`src/rtl/adder_pkg.sv`:
```
// Shared constants for the chunked pipelined adder: default operand width,
// chunk size and the number of pipeline stages derived from them.
package adder_pkg;

    localparam int DEF_WIDTH = 16;
    localparam int DEF_CHUNK = 4;

    // Guarded so an illegal CHUNK reaches the explicit configuration error
    // instead of a divide-by-zero.
    function automatic int num_stages(input int width, input int chunk);
        return (chunk < 1) ? 1 : width / chunk;
    endfunction

    localparam int DEF_STAGES = num_stages(DEF_WIDTH, DEF_CHUNK);

endpackage

```
`src/rtl/add_chunk.sv`:
```
// Combinational CHUNK-bit adder slice: sum, carry out, and the carry into the
// slice MSB (needed for signed overflow in the top slice).
module add_chunk
    import adder_pkg::*;
#(
    parameter int CHUNK = DEF_CHUNK
) (
    input  logic [CHUNK-1:0] a,
    input  logic [CHUNK-1:0] b,
    input  logic             cin,
    output logic [CHUNK-1:0] sum,
    output logic             cout,
    output logic             cmsb
);

    assign {cout, sum} = {1'b0, a} + {1'b0, b} + {{CHUNK{1'b0}}, cin};

    // The MSB sum bit is a ^ b ^ carry-in, so the carry-in can be recovered.
    assign cmsb = a[CHUNK-1] ^ b[CHUNK-1] ^ sum[CHUNK-1];

endmodule

```
`src/rtl/pipe_adder.sv`:
```
// Pipelined adder/subtractor: one CHUNK-bit slice per stage, skewed operands,
// deskewed result, valid/ready handshake with whole-pipeline stall.
module pipe_adder
    import adder_pkg::*;
#(
    parameter int WIDTH = DEF_WIDTH,
    parameter int CHUNK = DEF_CHUNK
) (
    input  logic             clk,
    input  logic             rst,
    input  logic             in_valid,
    output logic             in_ready,
    input  logic [WIDTH-1:0] x,
    input  logic [WIDTH-1:0] y,
    input  logic             carryin,
    input  logic             sub,
    output logic             out_valid,
    input  logic             out_ready,
    output logic [WIDTH-1:0] s,
    output logic             carryout,
    output logic             ovf
);

    localparam int STAGES = num_stages(WIDTH, CHUNK);
    localparam int LAST   = STAGES - 1;

    if ((CHUNK < 1) ? 1'b1 : ((WIDTH % CHUNK) != 0)) begin : g_bad_cfg
        $error("pipe_adder: WIDTH must be a positive multiple of CHUNK");
    end

    typedef logic [WIDTH-1:0] word_t;

    // Stage k inputs come from stage k-1 registers (stage 0 from the ports).
    word_t a_in [STAGES];
    word_t b_in [STAGES];
    word_t r_in [STAGES];
    word_t r_nx [STAGES];
    logic [STAGES-1:0] v_in;
    logic [STAGES-1:0] c_in;

    word_t a_q [STAGES];
    word_t b_q [STAGES];
    word_t r_q [STAGES];
    logic [STAGES-1:0] v_q;
    logic [STAGES-1:0] c_q;
    logic              ovf_q;

    logic [STAGES-1:0][CHUNK-1:0] sum_w;
    logic [STAGES-1:0]            cout_w;
    logic [STAGES-1:0]            cmsb_w;

    logic stall;

    assign stall     = out_valid && !out_ready;
    assign in_ready  = !stall;

    assign out_valid = v_q[LAST];
    assign s         = r_q[LAST];
    assign carryout  = c_q[LAST];
    assign ovf       = ovf_q;

    for (genvar k = 0; k < STAGES; k++) begin : g_stage
        add_chunk #(.CHUNK(CHUNK)) u_add (
            .a   (a_in[k][k*CHUNK +: CHUNK]),
            .b   (b_in[k][k*CHUNK +: CHUNK]),
            .cin (c_in[k]),
            .sum (sum_w[k]),
            .cout(cout_w[k]),
            .cmsb(cmsb_w[k])
        );
    end

    // Subtraction is x + ~y + 1, so carryin is ignored in sub mode.
    always_comb begin
        a_in[0] = x;
        b_in[0] = sub ? ~y : y;
        c_in[0] = sub ? 1'b1 : carryin;
        v_in[0] = in_valid;
        r_in[0] = '0;
        for (int k = 1; k < STAGES; k++) begin
            a_in[k] = a_q[k-1];
            b_in[k] = b_q[k-1];
            c_in[k] = c_q[k-1];
            v_in[k] = v_q[k-1];
            r_in[k] = r_q[k-1];
        end
        for (int k = 0; k < STAGES; k++) begin
            r_nx[k]                    = r_in[k];
            r_nx[k][k*CHUNK +: CHUNK]  = sum_w[k];
        end
    end

    // NOTE: the data registers are reset too, not just the valid bits, because
    // the final-stage result must read as zero while in reset.
    always_ff @(posedge clk) begin
        if (rst) begin
            v_q   <= '0;
            c_q   <= '0;
            ovf_q <= 1'b0;
            for (int k = 0; k < STAGES; k++) begin
                a_q[k] <= '0;
                b_q[k] <= '0;
                r_q[k] <= '0;
            end
        end else if (!stall) begin
            v_q   <= v_in;
            c_q   <= cout_w;
            ovf_q <= cout_w[LAST] ^ cmsb_w[LAST];
            for (int k = 0; k < STAGES; k++) begin
                a_q[k] <= a_in[k];
                b_q[k] <= b_in[k];
                r_q[k] <= r_nx[k];
            end
        end
    end

endmodule

```
`config.mk`:
```
export PLATFORM = ihp-sg13g2
export DESIGN_NAME = pipe_adder
export DESIGN_NICKNAME = d
export VERILOG_FILES = /design/src/rtl/adder_pkg.sv /design/src/rtl/add_chunk.sv /design/src/rtl/pipe_adder.sv
export SDC_FILE = /design/constraint.sdc
export NUM_CORES = 1
export LEC_CHECK = 0
export BUFFER_PORTS_ARGS = -buffer_cell sg13g2_buf_2
export CAP_MARGIN = 20
export CORE_UTILIZATION = 35
export DETAILED_ROUTE_END_ITERATION = 6
export GPL_TIMING_DRIVEN = 0
export SLEW_MARGIN = 20
export SYNTH_ARGS = -nofsm -noshare
export SYNTH_HDL_FRONTEND = slang
export SYNTH_SLANG_ARGS = --single-unit
```
`constraint.sdc`:
```
create_clock -name clk -period 3.4 [get_ports clk]
set_input_delay 0.68 -clock clk [delete_from_list [all_inputs] [get_ports clk]]
set_output_delay 0.68 -clock clk [all_outputs]
set_load 0.01 [all_outputs]
```
==> results.yml <==
floorplanning:
  die_x_um: 192
  core-area_um2: 24200
  n_tap_cell: 0
  dieArea_um2: 36700
  ios: 58
  num_rows: 41
  start_util_pct: 35.5
  die_h_um: 192
sta:
  drv_fanout: 1
  clock_skew_ns: 0.0132
  setup_viol: 0
  tightestPinTransition_ns: 0.230
  hold_viol: 0
  hold_ws_ns: 0.289
  period_share_pct: 62.1
  max_slew_margin_pct: 90.8
  rsz0062_at_grt: "false"
  setup_ws_ns: 1.29
  slew_viol_final: 0
  fmax_ghz: 0.473
  setup_tns_ns: 0
  period_needed_ns: 2.11
global_routing:
  grt_pass1_wl_um: 26000
  antenna_found_initial: 0
  gr-max-usage-layer: "Metal2"
  grt_pass1_vias: 4001
  grt_max_degree: 17
  gr-total-overflow: 0
  metal2_usage_pct: 16.7
  grt_usage_pct: 6.32
  metal4_usage_pct: 0.0731
  use_metal3_pct: 9.28
power_and_ir_drop:
  p_per_area_nw_per_um2: 266
  vdd_drop_max_uv: 6540
  p_total_mw: 2.88
  p_leak_nw: 879
placed_design:
  dp_hpwl_um: 13200
  dp_cells: 716
  finalWeightedCongestion: 0.486
  portBuffers: 55
  preCtsSetupSlack_ns: 1.27
critical_path:
  endpoint_kind: "output pin"
  crit_arrival_ns: 1.43
  r2r_slack_ns: 2.01
  crit_path_max_fanout: 8
  worst-setup-path-type: "input port to output pin"
  cp_common_cell: "buf_2"
  critical-path-max-stage-delay_ns: 0.18
  startpoint_type: "input port"
  slowest_stage: "buf_1"
  rr_endpoint: "a_q[0][5]$_SDFFCE_PN0P_"
  rr_worst_depth: 8
  cp_cell_sequence: "buf_2 > nor2b_1 > buf_2 > inv_1 > buf_2 > buf_1 > buf_2 > buf_2"
  worstPathRequired_ns: 2.72
  r2r_start: "v_q[3]$_SDFFE_PP0N_"
synthesis:
  synth_top_cell_by_area: "dfrbpq_1"
  ys_warn_count: 1
  netlist.area_leader.share_pct: 55.4
  synth_seq_cells: 97
  synth_compound_area_share_pct: 12.9
  synthSimpleGateAreaFrac_pct: 20.5
  synth.area.mux_share_pct: 0.211
  synthTopCellsByArea: "dfrbpq_1 (55%), nand2_1 (12%), a21oi_1 (8.9%)"
  ys_seq_area_share_pct: 55.4
  postSynthCellCount: 532
  avgSynthCellArea_um2: 16.1
  synth.distinct_cells: 26
  synthXorXnorAreaFrac_pct: 6.93
  synth_area_um2: 8580
  synth_comb_area_leader: "simple AND/OR/NAND/NOR gates"
final_layout:
  mostFrequentLayoutCells: "nand2_1 (145), dfrbpq_1 (97), tiehi (97)"
  drive_above_1_share_pct: 11.1
  nNetsFinal: 773
  diodes: 0
  syn_to_final_growth_pct: 26.4
  final_cells: 748
  layout_commonest_cell: "nand2_1"
hold_path:
  hold_path_class: "register to register"
  min_from: "r_q[0][50]$_SDFFCE_PN0P_"
  holdPathEnd: "r_q[0][50]$_SDFFCE_PN0P_"
  holdPathStages: 2
clock_tree:
  cts_hold_buf: 0
  path_clk_slew_ns: 0.03
  htree_levels: 4
  cts_resized: 0
  cts_buffers: 17
  cts_tree: "done"
  cts_root_buffer: "buf_8"
  clkLatencyLatePin_ns: 0.31
  cts_sinks: 97
  cts_max_path_buffers: 2
  cts_setup_buffers: 0
status:
  status: "complete, but fails checks"
  failed_checks: "max-fanout violations"
detailed_routing:
  ant_nets: 0
  drt_iter0_markers: 150
  first_pass_iters: 4
  routed_wl_um: 16500
  drt-metal2-wl_um: 9430
  dr_wl_metal3_um: 6690
  metal4_length_um: 401
  drc: 0
  detail_route.vias_per_cell: 5.20
  wire_per_inst_um: 22.1
  vias: 3886
job:
  maxCapViolations: 0
worst max-delay path, delay by kind of cell:
kind | cells | cell delay (ns)
buffers and inverters | 7 | 0.72
AND/OR/NAND/NOR | 1 | 0.03
layout make-up:
| class | instances | area [um2] |
|---|---|---|
| timing repair buffer | 88 | 738 |
| clock inverter | 15 | 81.6 |
| inverter | 8 | 43.5 |
| multi-input combinational | 390 | 3490 |
| sequential | 97 | 4750 |
| fill | 1488 | 13300 |
| clock buffer | 17 | 749 |
| tie | 97 | 704 |
| buffer | 36 | 292 |
Yosys cell counts:
master,count
inv_1,8
a21o_1,5
a221oi_1,1
nor2_1,43
a22oi_1,1
or3_1,1
nand2_1,145
nand3_1,3
o21ai_1,27
tiehi,1
a21oi_2,1
nor3_1,24
nand4_1,1
nand2b_2,1
mux2_1,1
xnor2_1,20
buf_1,27
nor2b_1,2
and3_1,3
a21oi_1,84
dfrbpq_1,97
xor2_1,21
buf_2,8
buf_8,1
or4_1,1
nand2b_1,5
routing by layer:
| metal | share of wire, % | vias up |
|---|---|---|
| Metal1 | - | 2146 |
| Metal2 | 57 | 1673 |
| Metal3 | 40 | 65 |
| Metal4 | 2.4 | 2 |
| Metal5 | 0.14 | - |
worst max path at each step:
stage / from / end
final: out_ready / in_ready
after global routing: out_ready / in_ready
after CTS: out_ready / in_ready
after detailed placement: out_ready / in_ready
after global placement: out_ready / in_ready
after floorplan: out_ready / in_ready
cell families (layout without fill, tap and decap cells):
logic type	Yosys count	after routing
AND/OR/NAND/NOR	229	229
AO/OA/AOI/OAI	119	119
flip-flops	97	97
buffers and inverters	44	164
XOR/XNOR	41	41
other	1	97
multiplexers	1	1
registers in the layout, summed over array words and instances, names as in the netlist:
name	cells
c_q	4
a_q	24
b_q	24
ovf	1
r_q	40
v_q	4
report_power, final:
part | internal, mW | total (mW) | switching [mW]
combinational | 0.0703 | 0.163 | 0.0921
sequential | 1.63 | 1.65 | 0.0264
clock | 0.718 | 1.07 | 0.348
total | 2.41 | 2.88 | 0.466
per-stage QoR:
stage | instance area (um2) | util (%)
after CTS | 10800 | 44.9
final | 10800 | 44.9
after global placement | 9780 | 40.4
after detailed placement | 10000 | 41.4
after floorplan | 9280 | -
after global routing | 10800 | 44.9
Note: power is estimated with default switching activity, not from simulation.
